This design was run with a modified .lib file in place of the original IHP SG13G2 PDK's. Gate delays, capacitances and power were changed (see the excerpt below), so these are not the results of the original IHP SG13G2. The PDK's .lef, .gds and wire RC files are unchanged.

<file path="config.mk">
export PLATFORM = ihp-sg13g2
export DESIGN_NAME = timer_multi
export DESIGN_NICKNAME = d
export VERILOG_FILES = /design/src/rtl/timer_multi.sv
export SDC_FILE = /design/constraint.sdc
export NUM_CORES = 1
export LEC_CHECK = 0
export BUFFER_PORTS_ARGS = -buffer_cell sg13g2_buf_2
export CAP_MARGIN = 25
export CELL_PAD_IN_SITES_DETAIL_PLACEMENT = 1
export CELL_PAD_IN_SITES_GLOBAL_PLACEMENT = 1
export CORE_UTILIZATION = 44
export CTS_CLUSTER_SIZE = 7
export DETAILED_ROUTE_END_ITERATION = 8
export GPL_TIMING_DRIVEN = 1
export LIB_FILES = /design/modified/sg13g2_stdcell_typ_1p20V_25C.lib
export PLACE_DENSITY = 0.82
export REMOVE_ABC_BUFFERS = 1
export SLEW_MARGIN = 10
export SYNTH_ARGS = -nofsm -noshare
export SYNTH_HDL_FRONTEND = slang
export SYNTH_SLANG_ARGS = --single-unit
</file>
<file path="constraint.sdc">
create_clock -name CLK -period 2.5 [get_ports CLK]
set_input_delay 0.25 -clock CLK [delete_from_list [all_inputs] [get_ports CLK]]
set_output_delay 0.25 -clock CLK [all_outputs]
set_load 0.01 [all_outputs]
</file>
<file path="src/rtl/timer_multi.sv">
// rtl/timer_multi.sv - N-channel programmable seconds timer with one-shot/periodic modes
// Optional feature macro: TIMER_PAUSE_EN (adds per-channel pause input that freezes counting)
module timer_multi #(
    parameter int CLK_HZ = 10000,
    parameter int SEC_W  = 16,
    parameter int N_CH   = 4
) (
    input  logic                    CLK,
    input  logic                    reset,
    input  logic [N_CH-1:0]         start,
    input  logic [N_CH-1:0]         stop,
    input  logic [N_CH-1:0]         periodic,
`ifdef TIMER_PAUSE_EN
    input  logic [N_CH-1:0]         pause,
`endif
    input  logic [N_CH*SEC_W-1:0]   secondsToCount,
    output logic [N_CH-1:0]         busy,
    output logic [N_CH-1:0]         finished,
    output logic                    irq
);

    localparam int CYC_W = $clog2(CLK_HZ);
    localparam logic [CYC_W-1:0] CYC_MAX = CYC_W'(CLK_HZ - 1);

    typedef enum logic {
        IDLE = 1'b0,
        RUN  = 1'b1
    } state_e;

    state_e             state_q [N_CH];
    state_e             state_d [N_CH];
    logic [CYC_W-1:0]   cyc_q   [N_CH];
    logic [CYC_W-1:0]   cyc_d   [N_CH];
    logic [SEC_W-1:0]   sec_q   [N_CH];
    logic [SEC_W-1:0]   sec_d   [N_CH];
    logic [SEC_W-1:0]   tgt_q   [N_CH];
    logic [SEC_W-1:0]   tgt_d   [N_CH];
    logic [N_CH-1:0]    mode_q;
    logic [N_CH-1:0]    mode_d;
    logic [N_CH-1:0]    finished_q;
    logic [N_CH-1:0]    finished_d;
    logic               irq_q;
    logic               irq_d;
    logic [N_CH-1:0]    hold;

`ifdef TIMER_PAUSE_EN
    assign hold = pause;
`else
    assign hold = '0;
`endif

    // Per-channel next-state: start (restart) beats stop, stop beats counting
    always_comb begin
        finished_d = '0;
        mode_d     = mode_q;
        irq_d      = |finished_q;
        for (int k = 0; k < N_CH; k++) begin
            state_d[k] = state_q[k];
            cyc_d[k]   = cyc_q[k];
            sec_d[k]   = sec_q[k];
            tgt_d[k]   = tgt_q[k];
            if (start[k]) begin
                // Restart drops any expiry that would have landed on this edge
                state_d[k] = RUN;
                tgt_d[k]   = secondsToCount[k*SEC_W +: SEC_W];
                mode_d[k]  = periodic[k];
                cyc_d[k]   = '0;
                sec_d[k]   = '0;
            end else if (state_q[k] == RUN) begin
                if (stop[k]) begin
                    state_d[k] = IDLE;
                end else if (!hold[k]) begin
                    // A zero target expires on every running edge; otherwise expiry is
                    // the edge that completes the last second (sec never passes tgt)
                    if ((tgt_q[k] == '0) ||
                        ((cyc_q[k] == CYC_MAX) && (sec_q[k] == tgt_q[k] - 1'b1))) begin
                        finished_d[k] = 1'b1;
                        cyc_d[k]      = '0;
                        sec_d[k]      = '0;
                        if (!mode_q[k]) begin
                            state_d[k] = IDLE;
                        end
                    end else if (cyc_q[k] == CYC_MAX) begin
                        cyc_d[k] = '0;
                        sec_d[k] = sec_q[k] + 1'b1;
                    end else begin
                        cyc_d[k] = cyc_q[k] + 1'b1;
                    end
                end
            end
        end
    end

    // State and counter registers; reset aborts every channel without a pulse
    always_ff @(posedge CLK) begin
        if (reset) begin
            for (int k = 0; k < N_CH; k++) begin
                state_q[k] <= IDLE;
                cyc_q[k]   <= '0;
                sec_q[k]   <= '0;
                tgt_q[k]   <= '0;
            end
            mode_q     <= '0;
            finished_q <= '0;
            irq_q      <= 1'b0;
        end else begin
            for (int k = 0; k < N_CH; k++) begin
                state_q[k] <= state_d[k];
                cyc_q[k]   <= cyc_d[k];
                sec_q[k]   <= sec_d[k];
                tgt_q[k]   <= tgt_d[k];
            end
            mode_q     <= mode_d;
            finished_q <= finished_d;
            irq_q      <= irq_d;
        end
    end

    // Busy reflects the registered channel state directly
    always_comb begin
        for (int k = 0; k < N_CH; k++) begin
            busy[k] = (state_q[k] == RUN);
        end
    end

    assign finished = finished_q;
    assign irq      = irq_q;

endmodule

</file>
<file path="ihp-sg13g2_excerpts/config.mk">
# Excerpt of ihp-sg13g2/config.mk
# A value set with ?= is a default, which the design's own settings replace.
export DONT_USE_CELLS += \
sg13g2_lgcp_1 \
sg13g2_sighold \
sg13g2_slgcp_1 \
sg13g2_dfrbp_2
export CORE_MARGIN ?= 17.5
export PLACE_DENSITY ?= 0.65
export MIN_ROUTING_LAYER    ?= Metal2
export MAX_ROUTING_LAYER    ?= Metal5
</file>
<file path="ihp-sg13g2_excerpts/tech.lef">
# Excerpt of ihp-sg13g2/lef/sg13g2_tech.lef
LAYER Metal2
  TYPE ROUTING ;
  DIRECTION VERTICAL ;
  PITCH 0.48 ;
  WIDTH 0.20 ;
END Metal2
LAYER Metal3
  TYPE ROUTING ;
  DIRECTION HORIZONTAL ;
  PITCH 0.42 ;
  WIDTH 0.20 ;
END Metal3
LAYER Metal4
  TYPE ROUTING ;
  DIRECTION VERTICAL ;
  PITCH 0.48 ;
  WIDTH 0.20 ;
END Metal4
LAYER Metal5
  TYPE ROUTING ;
  DIRECTION HORIZONTAL ;
  PITCH 0.42 ;
  WIDTH 0.20 ;
END Metal5
# Excerpt of ihp-sg13g2/lef/sg13g2_stdcell.lef
SITE CoreSite
  CLASS CORE ;
  SIZE 0.48 BY 3.78 ;
END CoreSite
</file>
<file path="ihp-sg13g2_excerpts/setRC.tcl">
# Excerpt of ihp-sg13g2/setRC.tcl
# Resistance in kohm and capacitance in pF, per um of wire. Final timing uses extracted values instead.
set_layer_rc -layer Metal2 -resistance 2.53519E-03 -capacitance 1.69121E-04
set_layer_rc -layer Metal3 -resistance 1.54329E-03 -capacitance 1.82832E-04
set_layer_rc -layer Metal4 -resistance 6.31424E-04 -capacitance 1.66454E-04
set_layer_rc -layer Metal5 -resistance 6.84051E-04 -capacitance 8.57431E-05
set_wire_rc -signal -resistance 2.07259E-03 -capacitance 1.73072E-04
set_wire_rc -clock -resistance 2.48603E-03 -capacitance 1.44812E-04
</file>
<file path="ihp-sg13g2_excerpts/modified/cells.lib">
/* modified .lib: these are not the original PDK's values */
/* Excerpt of the modified library that the flow read. Cells: for some kinds of gate, the type with
   the most total area after synthesis of the first run. It also covers part of the worst setup path
   after synthesis of the first run. Delay tables are given for some arcs of that path, cut to the
   rows and columns near its slews and loads. Of an arc's conditions, only those that set its delay
   on the path are kept. The other tables are samples, cut to their first index points. Everything
   else is left out. */
/* /design/modified/sg13g2_stdcell_typ_1p20V_25C.lib (modified) */
library (sg13g2_stdcell_typ_1p20V_25C) {
  delay_model : table_lookup;
  capacitive_load_unit (1,pf);
  leakage_power_unit : "1pW";
  time_unit : "1ns";
  voltage_unit : "1V";
  nom_voltage : 1.2;
  power_lut_template (POWER_7x7ds1) {
    variable_1 : input_transition_time;
    variable_2 : total_output_net_capacitance;
  }
  lu_table_template (TIMING_DELAY_7x7ds1) {
    variable_1 : input_net_transition;
    variable_2 : total_output_net_capacitance;
  }
  power_lut_template (passive_POWER_7x1ds1) {
    variable_1 : input_transition_time;
  }
  cell (sg13g2_a21o_2) {
    area : 14.5152;
    pin (X) {
      direction : "output";
      function : "((A1*A2)+B1)";
      timing () {
        related_pin : "A2";
        timing_sense : positive_unate;
        timing_type : combinational;
        when : "!B1";
        cell_rise (TIMING_DELAY_7x7ds1) {
          index_1 ("0.0186, 0.0966");
          index_2 ("0.001, 0.0468");
          values ( \
            "0.0954792, 0.177461", \
            "0.131605, 0.214222" \
          );
        }
      }
    }
    pin (A1) {
      direction : "input";
      capacitance : 0.00350746;
    }
    pin (A2) {
      direction : "input";
      capacitance : 0.00349978;
    }
    pin (B1) {
      direction : "input";
      capacitance : 0.00332572;
    }
  }
  cell (sg13g2_a21oi_1) {
    area : 9.072;
    cell_leakage_power : 274.745;
    pin (Y) {
      direction : "output";
      function : "!((A1*A2)+B1)";
      internal_power () {
        related_pin : "B1";
        rise_power (POWER_7x7ds1) {
          index_1 ("0.0186, 0.0966, 0.174");
          index_2 ("0.001, 0.0234, 0.039");
          values ( \
            "0.00348355, 0.00417859, 0.00411448", \
            "0.00339122, 0.00379202, 0.00386662", \
            "0.00363043, 0.00367311, 0.00376553" \
          );
        }
      }
    }
    pin (A1) {
      direction : "input";
      capacitance : 0.00364684;
    }
    pin (A2) {
      direction : "input";
      capacitance : 0.00368988;
    }
    pin (B1) {
      direction : "input";
      capacitance : 0.00348273;
    }
  }
  cell (sg13g2_and4_1) {
    area : 14.5152;
    cell_leakage_power : 168.619;
    pin (X) {
      direction : "output";
      function : "(A*B*C*D)";
      timing () {
        related_pin : "A";
        timing_sense : positive_unate;
        timing_type : combinational;
        cell_rise (TIMING_DELAY_7x7ds1) {
          index_1 ("0.0186, 0.0966, 0.174");
          index_2 ("0.001, 0.0234");
          values ( \
            "0.13654, 0.23598", \
            "0.172632, 0.272896", \
            "0.20211, 0.303474" \
          );
        }
      }
    }
    pin (A) {
      direction : "input";
      capacitance : 0.0031044;
    }
    pin (B) {
      direction : "input";
      capacitance : 0.00326948;
    }
    pin (C) {
      direction : "input";
      capacitance : 0.00326346;
    }
    pin (D) {
      direction : "input";
      capacitance : 0.00327389;
    }
  }
  cell (sg13g2_buf_1) {
    area : 7.2576;
    cell_leakage_power : 246.007;
    pin (X) {
      direction : "output";
      function : "A";
    }
    pin (A) {
      direction : "input";
      capacitance : 0.00341772;
    }
  }
  cell (sg13g2_buf_4) {
    area : 14.5152;
    pin (X) {
      direction : "output";
      function : "A";
      timing () {
        related_pin : "A";
        timing_sense : positive_unate;
        timing_type : combinational;
        cell_fall (TIMING_DELAY_7x7ds1) {
          index_1 ("0.0186, 0.0966, 0.174");
          index_2 ("0.001, 0.0936");
          values ( \
            "0.0805535, 0.163373", \
            "0.1288, 0.212921", \
            "0.160637, 0.247449" \
          );
        }
      }
    }
    pin (A) {
      direction : "input";
      capacitance : 0.00559025;
    }
  }
  cell (sg13g2_dfrbpq_1) {
    area : 48.9888;
    cell_leakage_power : 990.401;
    pin (Q) {
      direction : "output";
      function : "IQ";
      timing () {
        related_pin : "CLK";
        timing_sense : non_unate;
        timing_type : rising_edge;
        cell_fall (TIMING_DELAY_7x7ds1) {
          index_1 ("0.0186, 0.0966");
          index_2 ("0.001, 0.0234, 0.039");
          values ( \
            "0.148114, 0.200753, 0.233982", \
            "0.184218, 0.236979, 0.270339" \
          );
        }
      }
    }
    pin (CLK) {
      direction : "input";
      capacitance : 0.00268659;
      internal_power () {
        rise_power (passive_POWER_7x1ds1) {
          index_1 ("0.0186, 0.0966");
          values ( \
            "0.0151341, 0.0146049" \
          );
        }
      }
    }
    pin (D) {
      direction : "input";
      capacitance : 0.00137703;
    }
    pin (RESET_B) {
      direction : "input";
      capacitance : 0.00493406;
    }
    ff (IQ,IQN) {
      clear : "RESET_B'";
      clocked_on : "CLK";
      next_state : "D";
    }
  }
  cell (sg13g2_inv_1) {
    area : 5.4432;
    cell_leakage_power : 143.647;
    pin (Y) {
      direction : "output";
      function : "!(A)";
      timing () {
        related_pin : "A";
        timing_sense : negative_unate;
        timing_type : combinational;
        cell_rise (TIMING_DELAY_7x7ds1) {
          index_1 ("0.0186, 0.0966, 0.174");
          index_2 ("0.001, 0.0234, 0.039");
          values ( \
            "0.027968, 0.11546, 0.174266", \
            "0.0541734, 0.173235, 0.234385", \
            "0.0672646, 0.219001, 0.287282" \
          );
        }
      }
    }
    pin (A) {
      direction : "input";
      capacitance : 0.00278143;
    }
  }
  cell (sg13g2_mux2_1) {
    area : 18.144;
    cell_leakage_power : 537.019;
    pin (X) {
      direction : "output";
      function : "(!S*A0)+(S*A1)";
      timing () {
        related_pin : "A0";
        timing_sense : positive_unate;
        timing_type : combinational;
        cell_rise (TIMING_DELAY_7x7ds1) {
          index_1 ("0.0186, 0.0966, 0.174");
          index_2 ("0.001, 0.0234");
          values ( \
            "0.0956479, 0.181146", \
            "0.138643, 0.224544", \
            "0.167901, 0.254883" \
          );
        }
      }
    }
    pin (A0) {
      direction : "input";
      capacitance : 0.00286397;
    }
    pin (A1) {
      direction : "input";
      capacitance : 0.00297115;
    }
    pin (S) {
      direction : "input";
      capacitance : 0.00520182;
    }
  }
  cell (sg13g2_nand2_1) {
    area : 7.2576;
    cell_leakage_power : 188.49;
    pin (Y) {
      direction : "output";
      function : "!(A*B)";
      internal_power () {
        related_pin : "B";
        rise_power (POWER_7x7ds1) {
          index_1 ("0.0186, 0.0966, 0.174");
          index_2 ("0.001, 0.0234");
          values ( \
            "0.00224424, 0.00241398", \
            "0.00206872, 0.00225736", \
            "0.00220257, 0.00218641" \
          );
        }
      }
    }
    pin (A) {
      direction : "input";
      capacitance : 0.0032611;
    }
    pin (B) {
      direction : "input";
      capacitance : 0.00336528;
    }
  }
  cell (sg13g2_nand4_1) {
    area : 10.8864;
    pin (Y) {
      direction : "output";
      function : "!(A*B*C*D)";
      timing () {
        related_pin : "B";
        timing_sense : negative_unate;
        timing_type : combinational;
        cell_fall (TIMING_DELAY_7x7ds1) {
          index_1 ("0.174, 0.3294, 0.6408");
          index_2 ("0.001, 0.0234");
          values ( \
            "0.134022, 0.36145", \
            "0.164915, 0.42552", \
            "0.208395, 0.53185" \
          );
        }
      }
    }
    pin (A) {
      direction : "input";
      capacitance : 0.00324426;
    }
    pin (B) {
      direction : "input";
      capacitance : 0.00340168;
    }
    pin (C) {
      direction : "input";
      capacitance : 0.00342285;
    }
    pin (D) {
      direction : "input";
      capacitance : 0.00338925;
    }
  }
  cell (sg13g2_nor2_1) {
    area : 7.2576;
    cell_leakage_power : 93.7036;
    pin (Y) {
      direction : "output";
      function : "!(A+B)";
    }
    pin (A) {
      direction : "input";
      capacitance : 0.00377044;
    }
    pin (B) {
      direction : "input";
      capacitance : 0.00361963;
    }
  }
  cell (sg13g2_nor3_2) {
    area : 16.3296;
    pin (Y) {
      direction : "output";
      function : "!(A+B+C)";
      timing () {
        related_pin : "B";
        timing_sense : negative_unate;
        timing_type : combinational;
        cell_rise (TIMING_DELAY_7x7ds1) {
          index_1 ("0.3294, 0.6408");
          index_2 ("0.001, 0.0468, 0.078");
          values ( \
            "0.169326, 0.5208, 0.717392", \
            "0.200804, 0.638116, 0.854767" \
          );
        }
      }
    }
    pin (A) {
      direction : "input";
      capacitance : 0.00714202;
    }
    pin (B) {
      direction : "input";
      capacitance : 0.00713223;
    }
    pin (C) {
      direction : "input";
      capacitance : 0.00690909;
    }
  }
  cell (sg13g2_o21ai_1) {
    area : 9.072;
    cell_leakage_power : 157.034;
    pin (Y) {
      direction : "output";
      function : "!((A1+A2)*B1)";
      timing () {
        related_pin : "A1";
        timing_sense : negative_unate;
        timing_type : combinational;
        cell_fall (TIMING_DELAY_7x7ds1) {
          index_1 ("0.174, 0.3294");
          index_2 ("0.001, 0.0234");
          values ( \
            "0.105167, 0.241369", \
            "0.13042, 0.297822" \
          );
        }
      }
    }
    pin (A1) {
      direction : "input";
      capacitance : 0.00451788;
    }
    pin (A2) {
      direction : "input";
      capacitance : 0.0044764;
    }
    pin (B1) {
      direction : "input";
      capacitance : 0.0043009;
    }
  }
  cell (sg13g2_or2_1) {
    area : 9.072;
    cell_leakage_power : 180.385;
    pin (X) {
      direction : "output";
      function : "(A+B)";
      timing () {
        related_pin : "A";
        timing_sense : positive_unate;
        timing_type : combinational;
        cell_rise (TIMING_DELAY_7x7ds1) {
          index_1 ("0.0186, 0.0966");
          index_2 ("0.001, 0.0234");
          values ( \
            "0.0484754, 0.105213", \
            "0.0804361, 0.137624" \
          );
        }
      }
    }
    pin (A) {
      direction : "input";
      capacitance : 0.00254281;
    }
    pin (B) {
      direction : "input";
      capacitance : 0.00236603;
    }
  }
  cell (sg13g2_tiehi) {
    area : 7.2576;
    cell_leakage_power : 123.1;
    pin (L_HI) {
      direction : "output";
      function : "1";
    }
  }
  cell (sg13g2_xnor2_1) {
    area : 14.5152;
    cell_leakage_power : 354.476;
    pin (Y) {
      direction : "output";
      function : "!(A^B)";
      timing () {
        related_pin : "A";
        timing_sense : non_unate;
        timing_type : combinational;
        cell_rise (TIMING_DELAY_7x7ds1) {
          index_1 ("0.0186, 0.0966");
          index_2 ("0.001, 0.0234");
          values ( \
            "0.0440608, 0.150996", \
            "0.0663696, 0.177052" \
          );
        }
      }
    }
    pin (A) {
      direction : "input";
      capacitance : 0.00702724;
    }
    pin (B) {
      direction : "input";
      capacitance : 0.00636039;
    }
  }
}
</file>
# results with the modified .lib
# After elaboration in Yosys (flattened, before gate mapping)
# Memory sizes are Yosys's and may differ from the RTL's.
# Index checks and enable logic that the tools add are counted.
dict set report totals {
  ff_bits 9
  latch_bits 0
  ram_bits 188
  rom_bits 0
  inputBits 78
  output_inout_bits 9
  n_memories 4
}
# memory depth word_bits rd rd_clocked_by_memory_dff wr line_no
set memory_table {}
lappend memory_table {sec_q 4 16 4 0 4 34} ;# logic [SEC_W-1:0] sec_q [N_CH];
lappend memory_table {tgt_q 4 16 4 0 4 36} ;# logic [SEC_W-1:0] tgt_q [N_CH];
lappend memory_table {cyc_q 4 14 4 0 4 32} ;# logic [CYC_W-1:0] cyc_q [N_CH];
lappend memory_table {state_q 4 1 4 0 4 30} ;# state_e state_q [N_CH];
dict set report op_classes {
  add_sub_neg 12
  multipliers 0
  div_mod_pow 0
  n_lt_le_gt_ge 0
  n_eq_ne 8
  shift 0
  muxes 87
  bitwise 20
  reduce_logical 17
}
# cell n
set op_table {}
lappend op_table {{16-bit two-way mux} 32}
lappend op_table {{14-bit two-way mux} 24}
lappend op_table {{16-bit by 1-bit adder with 16-bit output (second input constant)} 4}
lappend op_table {{16-bit equality test} 4}
lappend op_table {{16-bit logical NOT} 4}
lappend op_table {{16-bit by 1-bit subtractor with 16-bit output (second input constant)} 4}
lappend op_table {{14-bit by 1-bit adder with 14-bit output (second input constant)} 4}
lappend op_table {{14-bit equality test (second input constant)} 4}
lappend op_table {{1-bit two-way mux} 31}
lappend op_table {{4-bit OR reduction} 5}
lappend op_table {{1-bit bitwise OR} 16}
lappend op_table {{1-bit logical AND} 4}
lappend op_table {{1-bit logical OR} 4}
lappend op_table {{1-bit NOT} 4}

# Longest topological paths before layout
# Gate-level depths: netlist of the first run.
# An unclocked memory read counts as a cell.
dict set report logic_depth {
  word_depth 10
  depth_mapped 12
}

# Least setup slack after synthesis of the first run
# No wires, ideal clock.
dict set report synth_timing {
  path_kind {reg2reg}
  startpoint {mem tgt_q[1][4]}
  endpoint {mem cyc_q[1][6] (netlist name)}
  t_arrival_ns 2.192
  t_required_ns 2.384
  path_slack_ns 0.191
  stages_incl_launch_ff 11
  path_buffers 3
  period_less_slack_ns 2.309
  cell_sequence {dfrbpq_1 > nor4_2 > nand4_1 > nor3_2 > o21ai_1 > buf_4 > nor3_2 > a21o_2 > buf_8 > buf_16 > nor2_1}
}
# element line_no
set synth_rtl {}
lappend synth_rtl {{start, declared} 36}
lappend synth_rtl {{end, declared} 32}

# Use of the excerpt's cells after synthesis of the first run
# cell_type n total_area_um2
set synth_cell_usage {}
lappend synth_cell_usage {dfrbpq_1 197 9650.8}
lappend synth_cell_usage {nand2_1 219 1589.4}
lappend synth_cell_usage {a21oi_1 111 1007.0}
lappend synth_cell_usage {xnor2_1 59 856.4}
lappend synth_cell_usage {o21ai_1 87 789.3}
lappend synth_cell_usage {nor2_1 99 718.5}
lappend synth_cell_usage {nand4_1 43 468.1}
lappend synth_cell_usage {buf_1 60 435.5}
lappend synth_cell_usage {and4_1 26 377.4}
lappend synth_cell_usage {inv_1 47 255.8}
lappend synth_cell_usage {mux2_1 14 254.0}
lappend synth_cell_usage {or2_1 20 181.4}
lappend synth_cell_usage {nor3_2 3 49.0}
lappend synth_cell_usage {buf_4 3 43.5}
lappend synth_cell_usage {a21o_2 1 14.5}
lappend synth_cell_usage {tiehi 1 7.3}
lappend synth_cell_usage {{other types (20)} 415 4513.8}
lappend synth_cell_usage {{all cells} 1405 21211.8}

# Slew, load and delay along the worst setup path after synthesis of the first run
# No wires, ideal clock.
dict set report synth_path_start {
  path_kind {reg2reg}
  launch_clock_arrival_ns 0.0000
}
# cell_type pins edges input_transition_ns output_load_pF cell_delay_ns
set synth_path_arcs {}
lappend synth_path_arcs {dfrbpq_1 {CLK -> Q} {rise -> fall} 0.0000 0.0249 0.1953}
lappend synth_path_arcs {nor4_2 {B -> Y} {fall -> rise} 0.0798 0.0342 0.4532}
lappend synth_path_arcs {nand4_1 {B -> Y} {rise -> fall} 0.4758 0.0211 0.4455}
lappend synth_path_arcs {nor3_2 {B -> Y} {fall -> rise} 0.3603 0.0157 0.2882}
lappend synth_path_arcs {o21ai_1 {A1 -> Y} {rise -> fall} 0.2364 0.0054 0.1442}
lappend synth_path_arcs {buf_4 {A -> X} {fall -> fall} 0.0893 0.0368 0.1568}
lappend synth_path_arcs {nor3_2 {C -> Y} {fall -> rise} 0.0571 0.0035 0.0965}
lappend synth_path_arcs {a21o_2 {A2 -> X} {rise -> rise} 0.0909 0.0132 0.1509}
lappend synth_path_arcs {buf_8 {A -> X} {rise -> rise} 0.0544 0.0484 0.1185}
lappend synth_path_arcs {buf_16 {A -> X} {rise -> rise} 0.0499 0.0374 0.1010}
lappend synth_path_arcs {nor2_1 {A -> Y} {rise -> fall} 0.0318 0.0014 0.0425}
dict set report synth_path_end {
  t_arrival_ns 2.1925
  t_required_ns 2.3840
  path_slack_ns 0.1915
}

# results with the modified .lib
==> impl_metrics.tcl, run 1 <==
set metrics [dict create \
    status "finished with violations" \
    violations "fanout limit" \
    yosys_warnings 1 \
    numCtsBuffers 49 \
    route.detailed.drc 0 \
    drt_iter0_markers 591 \
    synth.most_common_cell "nand2_1" \
    grt_pass1_vias 11556 \
    cp-end-kind "flip-flop" \
    synthTopCellsByCount "nand2_1 (219), dfrbpq_1 (197), a21oi_1 (111)" \
    start_util 0.450 \
    fin_util 0.568 \
    fmax_ghz 0.422 \
    syn_inst 1405 \
    rows 57 \
    setup_viol 0 \
    viasPerCell 5.81 \
    crit_path_start_kind "flip-flop" \
    finalPower_mw 10.9 \
    vias 10867 \
    antenna_found_initial 0 \
    routabilityCongestion 0.496 \
    setup_slack_ns 0.130 \
    route.final.wire_length_um 46500 \
    vdd_drop_max_mv 9.35 \
    seqCellArea_sq_um 9660 \
    post-route-min-period_ns 2.37 \
    fin_setup_tns_ns 0 \
    dp_hpwl_um 34300 \
    track_usage 0.0947 \
    fill_cells 3217 \
    path_max_fanout 8 \
    routedWlPerCell_um 24.9 \
    grt-ovfl-total 0 \
    drtPass1Iterations 4 \
    multi_input_area_sq_um 10800 \
    final_antenna_net_count 0 \
    cts.sinks 197 \
    cts_max_level 5 \
    cts_tree "done" \
    synth_area_sq_um 21200 \
    hold_class "primary input to flip-flop" \
    min_period_over_period 0.948 \
    power.density_nw_per_um2 405 \
    critPathKind "flip-flop to flip-flop" \
    synth_seq_cells 197 \
    p_leak_nw 2550 \
    required_ns 2.97 \
    synth_flop_cell "dfrbpq_1" \
    clk_path_buf_depth 3 \
    synth_area_leaders "dfrbpq_1 (45%), nand2_1 (7.5%), a21oi_1 (4.7%)" \
    cap_violations 0 \
    antennaDiodeCount 0 \
    nWellTaps 0 \
    clk_latency_ns 0.60 \
    ys_seq_area_frac 0.455 \
    core_area_sq_um 47200 \
    dieWidth_um 255 \
    grt_max_degree 17 \
    avgSynthCellArea_sq_um 15.1 \
    dieArea_sq_um 64800 \
    dp_slack_ns -0.103 \
    worst_pin_slew_ns 0.637 \
    hold_viol_final 0 \
    relSlewSlack 0.746 \
    hold_ws_ns 0.0858 \
    root_buffer "buf_8" \
    areaGrowthSynthToFinish_pct 26.4 \
    io_buffers 86 \
    yosysTopAreaCellShare 0.455 \
    finClkSkew_ns 0.0113 \
    maxSlewViolCount 0 \
    io_pins 87 \
    die_h_um 255 \
    path_clk_slew_ns 0.04 \
    drv_fanout 1 \
    arrival_ns 2.84 \
    synth_cell_types 36 \
    yosys.area.top_type "dfrbpq_1" \
    final_nets 1945 \
    grt_pass1_wl_um 74900 \
    grt_setup_unrepaired "true" \
    layout-drive-gt1-share 0.103 \
]
[power by group]
part	internal [mW]	switching [mW]	total, mW
registers	5.93	0.0536	5.98
logic	0.388	0.346	0.734
clock network	2.98	1.16	4.14
total	9.29	1.56	10.9
[logic make-up (layout without fill, tap and decap cells)]
family | Yosys count | count (layout) | synth area share
AO/OA/AOI/OAI | 222 | 222 | 0.0991
XOR/XNOR | 109 | 109 | 0.0746
buffers and inverters | 122 | 391 | 0.0422
flip-flops | 197 | 197 | 0.455
multiplexers | 14 | 14 | 0.0120
other | 1 | 197 | 0.000342
AND/OR/NAND/NOR | 740 | 740 | 0.317
[state kept, by name (all words and copies together) (netlist names)]
register and flops:
cyc_q 56, finished 4, irq 1, mode_q 4, sec_q 64, state_q 4
tgt_q 64
[layer usage]
layer   track usage  wire (um)
Metal2        0.254      26900
Metal3        0.137      18700
Metal4     0.000200        913
Metal5            0          0
[path summary, 6_finish.rpt]
| check | startpoint | to | slack [ns] | cells after the start |
|---|---|---|---|---|
| setup / recovery | tgt_q[1][10] | cyc_q[1][12] | 0.13 | 10 |
| hold / removal | start[3] | sec_q[3][2] | 0.09 | 3 |
| setup reg to reg | tgt_q[1][10] | cyc_q[1][12] | 0.13 | 10 |
| hold reg to reg | mode_q[2] | mode_q[2] | 0.32 | 2 |
[cell usage in the layout, fill, tap and decap left out, types with 59 or more instances in the layout]
master,n
a21oi_1,108
buf_1,93
buf_2,105
dfrbpq_1,194
dlygate4sd3_1,86
nand2_1,218
nand3_1,71
nor2_1,98
o21ai_1,87
tiehi,197
xnor2_1,59
[layout make-up]
class / count / share of cell area
inverter: 47 / 0.00954
sequential: 197 / 0.360
tie: 197 / 0.0533
clock inverter: 5 / 0.00102
clock buffer: 49 / 0.0561
timing repair buffer: 290 / 0.117
multi-input combinational: 1085 / 0.403
[worst max-delay path: stages, from the launching register on]
cell,delay (ns)
dfrbpq_1,0.22
nor4_1,0.40
nand4_1,0.24
buf_2,0.19
buf_1,0.12
nor3_2,0.19
o21ai_1,0.17
nor3_2,0.14
a21o_2,0.23
buf_2,0.23
nor2_1,0.11
[stage by stage]
step,instances,instance area [sq um]
after global routing,1870,26800
after detailed placement,1720,23600
final,1870,26800
after CTS,1861,26600
after global placement,1720,23600
after floorplan,1526,22000
[repair_timing]
item / in CTS / in global routing
hold endpoints to repair: 76 / 0
setup endpoints to repair: 23 / 89
cloned: 0 / 0
gates resized for setup: 8 / 27
setup buffers: 1 / 9
hold buffers: 86 / 0
pin swaps: 2 / 21
Note: power is estimated with default switching activity, not from simulation.
==> run 2, diff against run 1 <==
--- a/config.mk
+++ b/config.mk
@@ -9,8 +9,8 @@
 export CAP_MARGIN = 25
 export CELL_PAD_IN_SITES_DETAIL_PLACEMENT = 1
 export CELL_PAD_IN_SITES_GLOBAL_PLACEMENT = 1
+export CORE_MARGIN = 25
 export CORE_UTILIZATION = 44
-export CTS_CLUSTER_SIZE = 7
 export DETAILED_ROUTE_END_ITERATION = 8
 export GPL_TIMING_DRIVEN = 1
 export LIB_FILES = /design/modified/sg13g2_stdcell_typ_1p20V_25C.lib
# results with the modified .lib
==> run 2 against run 1 <==
Effect of this change:
- the run still ends with fanout limit unresolved
- critical endpoint is now cyc_q[2][10]
- global-route usage fell by 0.90 points
- sequential share of layout area about the same
- critical path type unchanged
- clock power is essentially flat
- setup slack got worse by 0.047 ns
==> impl_metrics.tcl, run 2 (same netlist as run 1, synthesis figures left out) <==
set metrics [dict create \
    status "finished with violations" \
    violations "fanout limit" \
    cts_tree "done" \
    p_leak_nw 2550 \
    worst_pin_slew_ns 0.637 \
    antennaDiodeCount 0 \
    arrival_ns 2.89 \
    min_period_over_period 0.967 \
    dieArea_sq_um 72700 \
    vdd_drop_max_mv 4.89 \
    final_common_cell "nand2_1" \
    antenna_found_initial 0 \
    power.density_nw_per_um2 404 \
    final_nets 1948 \
    final_antenna_net_count 0 \
    io_buffers 86 \
    setup_slack_ns 0.0836 \
    post-route-min-period_ns 2.42 \
    drv_fanout 1 \
    core_area_sq_um 47200 \
    path_cells "nor4_2 > and4_2 > and4_1 > nor3_2 > nor4_2 > a21oi_2 > buf_4 > o21ai_1 > buf_2 > nor3_1" \
    critPathKind "flip-flop to flip-flop" \
    required_ns 2.97 \
    routedWlPerCell_um 25.4 \
    cap_violations 0 \
    crit_family "simple AND/OR/NAND/NOR gates" \
    vias 10953 \
    rows 57 \
    route.detailed.drc 0 \
    wl_metal2_um 27700 \
    nWellTaps 0 \
    reg_top3 "sec_q x64, tgt_q x64, cyc_q x56" \
    drt_iter0_markers 688 \
    clk_path_buf_depth 3 \
    path_clk_slew_ns 0.04 \
    cts.sinks 197 \
    fin_setup_tns_ns 0 \
    routabilityCongestion 0.503 \
    hold_viol_final 0 \
    path_max_fanout 7 \
    crit_top_cell "nor4_2" \
    maxSlewViolCount 0 \
    die_h_um 270 \
    grt_max_degree 17 \
    cts_max_level 5 \
    wl_metal4_um 987 \
    wl_metal3_um 18900 \
    fmax_ghz 0.414 \
    io_pins 87 \
    track_usage 0.0857 \
    cp-end-kind "flip-flop" \
    crit_buf_inv 2 \
    crit_path_start_kind "flip-flop" \
    final_cell_mix "nand2_1 (217), tiehi (197), dfrbpq_1 (195), a21oi_1 (108), buf_1 (102)" \
    grt_setup_unrepaired "true" \
    route.final.wire_length_um 47500 \
    relSlewSlack 0.746 \
    drtPass1Iterations 5 \
    cp_slowest_cell "and4_2" \
    dp_slack_ns -0.0436 \
    viasPerCell 5.85 \
    setup_viol 0 \
    layout-drive-gt1-share 0.101 \
    root_buffer "buf_8" \
    finClkSkew_ns 0.00862 \
    areaGrowthSynthToFinish_pct 26.4 \
    start_util 0.450 \
    cpPeakStageDelay_ns 0.41 \
    clk_latency_ns 0.60 \
    grt_pass1_wl_um 75700 \
    grt-ovfl-total 0 \
    hold_class "primary input to flip-flop" \
    grt_pass1_vias 11465 \
    numCtsBuffers 49 \
    dp_hpwl_um 34700 \
    dieWidth_um 270 \
]
==> run 2: routing by layer <==
metal   GRT usage  vias up  part of all wire
Metal3      0.123      200              0.40
Metal4   0.000946        3             0.021
Metal2      0.230     4998              0.58
Metal5          0        -           0.00029
Metal1          -     5752                 -
==> run 2: timing repair <==
item | 4_1_cts | 5_1_grt
resized for setup | 7 | 28
endpoints found under the setup margin | 42 | 87
hold endpoints to repair | 77 | 0
pin swaps | 5 | 17
hold buffers | 85 | 0
setup buffers | 3 | 12
==> run 2: where the power goes <==
group	switching [mW]	total (mW)	internal, mW
sequential	0.0512	5.98	5.93
combinational	0.349	0.735	0.386
clock	1.14	4.12	2.98
==> run 2: cell type report <==
| class | instances | area [sq um] |
|---|---|---|
| clock inverter | 5 | 27.2 |
| multi-input combinational | 1085 | 10800 |
| clock buffer | 49 | 1500 |
| timing repair buffer | 293 | 3130 |
| sequential | 197 | 9650 |
| fill | 3194 | 20300 |
| tie | 197 | 1430 |
| inverter | 47 | 256 |
==> run 2: tightest hold or removal path, delay by kind of cell <==
kind	cells	cell delay (ns)
AO/OA/AOI/OAI	1	0.08
buffers and inverters	1	0.17
AND/OR/NAND/NOR	1	0.14
==> run 2: through the flow <==
step / instances / total power, mW / area, sq um / utilization / hold WS [ns]
2_1_floorplan: 1526 / 6.38 / 22000 / - / 0.285
3_3_place_gp: 1719 / 6.59 / 23600 / 0.500 / 0.309
3_5_place_dp: 1719 / 6.61 / 23600 / 0.500 / 0.311
4_1_cts: 1861 / 10.8 / 26600 / 0.563 / 0.0323
5_1_grt: 1873 / 11.1 / 26800 / 0.569 / 0.0601
6_report: 1873 / 10.8 / 26800 / 0.569 / 0.0812
==> run 2: worst paths after layout <==
| kind | slack (ns) | from | to | depth (start not counted) |
|---|---|---|---|---|
| hold / removal | 0.08 | start[1] | state_q[1] | 3 |
| hold reg to reg | 0.32 | mode_q[2] | mode_q[2] | 2 |
| setup / recovery | 0.08 | tgt_q[2][0] | cyc_q[2][10] | 10 |
| setup reg to reg | 0.08 | tgt_q[2][0] | cyc_q[2][10] | 10 |
==> run 3, diff against run 2 <==
--- a/config.mk
+++ b/config.mk
@@ -5,13 +5,13 @@
 export SDC_FILE = /design/constraint.sdc
 export NUM_CORES = 1
 export LEC_CHECK = 0
-export BUFFER_PORTS_ARGS = -buffer_cell sg13g2_buf_2
 export CAP_MARGIN = 25
 export CELL_PAD_IN_SITES_DETAIL_PLACEMENT = 1
 export CELL_PAD_IN_SITES_GLOBAL_PLACEMENT = 1
 export CORE_MARGIN = 25
-export CORE_UTILIZATION = 44
+export CORE_UTILIZATION = 46
 export DETAILED_ROUTE_END_ITERATION = 8
+export DONT_BUFFER_PORTS = 1
 export GPL_TIMING_DRIVEN = 1
 export LIB_FILES = /design/modified/sg13g2_stdcell_typ_1p20V_25C.lib
 export PLACE_DENSITY = 0.82
# results with the modified .lib
==> run 3 against run 2 <==
Effect of this change:
- the run still ends with fanout limit unresolved
- routed wire length increased by 5.1%
- non-clock buffer count is 21 lower
- clock power hardly changed
- sequential share of layout area down 0.78 points
- clock-buffer cell count stayed put
- cell count down 1.1%
- critical path depth up 2
- via count is 0.69% higher
- core utilization increased by 3.7 points
- flip-flop and latch count unchanged
- critical path type unchanged
- largest cell class unchanged
==> impl_metrics.tcl, run 3 (same netlist as run 1, synthesis figures left out) <==
set metrics [dict create \
    areaGrowthSynthToFinish_pct 29.3 \
    nWellTaps 0 \
    fill_cells 2977 \
    antennaDiodeCount 0 \
    dp_cells 1601 \
    vias 11029 \
    cts.sinks 197 \
    arrival_ns 2.91 \
    cts_tree "done" \
    path_clk_slew_ns 0.04 \
    min_from "reset" \
    p_clk_frac 0.378 \
    route.detailed.drc 0 \
    cap_violations 0 \
    setup_viol 0 \
    power.density_nw_per_um2 398 \
    required_ns 2.98 \
    cts_max_level 5 \
    reg_top3 "sec_q x64, tgt_q x64, cyc_q x56" \
    final_common_cell "nand2_1" \
    numCtsBuffers 49 \
    dieArea_sq_um 70100 \
    final_nets 1927 \
    clk_path_buf_depth 3 \
    dp_slack_ns -0.0446 \
    io_pins 87 \
    drt_iter0_markers 733 \
    fmax_ghz 0.411 \
    rows 56 \
    final_antenna_net_count 0 \
    grt_pass1_wl_um 78600 \
    status "finished with violations" \
    seq_power_share 0.549 \
    io_buffers 0 \
    drv_fanout 1 \
    p_switching_mw 1.54 \
    routabilityCongestion 0.514 \
    min_period_over_period 0.973 \
    path_max_fanout 5 \
    seqCellArea_sq_um 9660 \
    hold_ws_ns 0.0216 \
    grt_pass1_vias 11477 \
    core_area_sq_um 45300 \
    power_frac_comb 0.073 \
    routedWlPerCell_um 27.0 \
    setup_slack_ns 0.0673 \
    final_cell_mix "nand2_1 (218), tiehi (197), dfrbpq_1 (190), dlygate4sd3_1 (179), a21oi_1 (108)" \
    cp-end-kind "flip-flop" \
    critPathKind "flip-flop to flip-flop" \
    hold_class "primary input to flip-flop" \
    start_util 0.468 \
    p_leak_nw 2270 \
    post-route-min-period_ns 2.43 \
    vdd_drop_max_mv 7.44 \
    maxSlewViolCount 0 \
    dieWidth_um 265 \
    sw_frac_of_total 0.141 \
    dp_hpwl_um 32300 \
    relSlewSlack 0.718 \
    track_usage 0.0940 \
    die_h_um 265 \
    route.final.wire_length_um 50000 \
    fin_util 0.605 \
    stdcell_count 1852 \
    drtPass1Iterations 4 \
    antenna_found_initial 0 \
    power.internal_mw 9.37 \
    clk_latency_ns 0.61 \
    holdPathStages 3 \
    hold_viol_final 0 \
    grt-ovfl-total 0 \
    crit_path_start_kind "flip-flop" \
    grt_max_degree 73 \
    root_buffer "buf_8" \
    cp-startpoint "tgt_q[2][7]" \
    multi_input_area_sq_um 10800 \
    layout-drive-gt1-share 0.0610 \
    finClkSkew_ns 0.0123 \
    worst_pin_slew_ns 0.708 \
    grt_setup_unrepaired "true" \
    viasPerCell 5.96 \
    ff2ff_path_depth 12 \
    violations "fanout limit" \
    r2r-start "tgt_q[2][7]" \
]
-- run 3: cell types whose count changed in the layout (fill, tap and decap cells not counted), sizes merged --
cell         delta
dlygate4sd3    +94
buf           -115
-- run 3: critical path, cell delays in order (launching register included) --
cell	delay [ns]
dfrbpq_1	0.20
nor4_2	0.21
buf_2	0.18
nand4_1	0.14
buf_2	0.19
nand2b_1	0.07
nand4_1	0.18
nor4_2	0.35
a21oi_2	0.22
buf_8	0.17
o21ai_1	0.11
buf_2	0.20
nor2_1	0.08
-- run 3: worst paths after layout --
path / to / slack (ns)
max: cyc_q[2][13] / 0.07
max reg2reg: cyc_q[2][13] / 0.07
min reg2reg: cyc_q[1][3] / 0.34
min: sec_q[1][15] / 0.02
-- run 3: routing by layer --
layer   global-route usage  routed length, um  part of all wire  vias up
Metal5                   0                  0                 0        -
Metal4            0.000435               1250             0.025        0
Metal3               0.134              19900              0.40      207
Metal2               0.254              28800              0.58     5134
Metal1                   -                  -                 -     5688
-- run 3: final cells by class --
type | count | share of cell area
tie cells | 197 | 0.0521
inverters | 47 | 0.00933
repair buffers | 272 | 0.136
clock buffers | 49 | 0.0548
clock inverters | 5 | 0.000992
multi-input cells | 1085 | 0.394
flip-flops and latches | 197 | 0.352
-- run 3: stage by stage --
stage | power, mW | TNS (ns) | instance area [sq um]
final | 10.9 | 0 | 27400
after detailed placement | 6.51 | -0.374 | 22600
after global routing | 11.2 | -1.26 | 27400
after CTS | 10.9 | 0 | 27100
after floorplan | 6.38 | -9.04 | 22000
after global placement | 6.50 | 0 | 22600
-- run 3: what timing repair did --
| item | in CTS | in global routing |
|---|---|---|
| hold endpoints to repair | 92 | 0 |
| pin swaps | 4 | 19 |
| resized for setup | 5 | 37 |
| endpoints found under the setup margin | 29 | 95 |
| setup buffers | 4 | 14 |
| hold buffers | 179 | 0 |
-- run 3: power by group through the flow --
stage,logic (mW),clock network (mW),registers (mW)
final,0.795,4.13,5.99
after global routing,0.851,4.33,5.99
after CTS,0.729,4.17,5.98
after detailed placement,0.461,0,6.05
after global placement,0.446,0,6.05
after floorplan,0.340,0,6.04
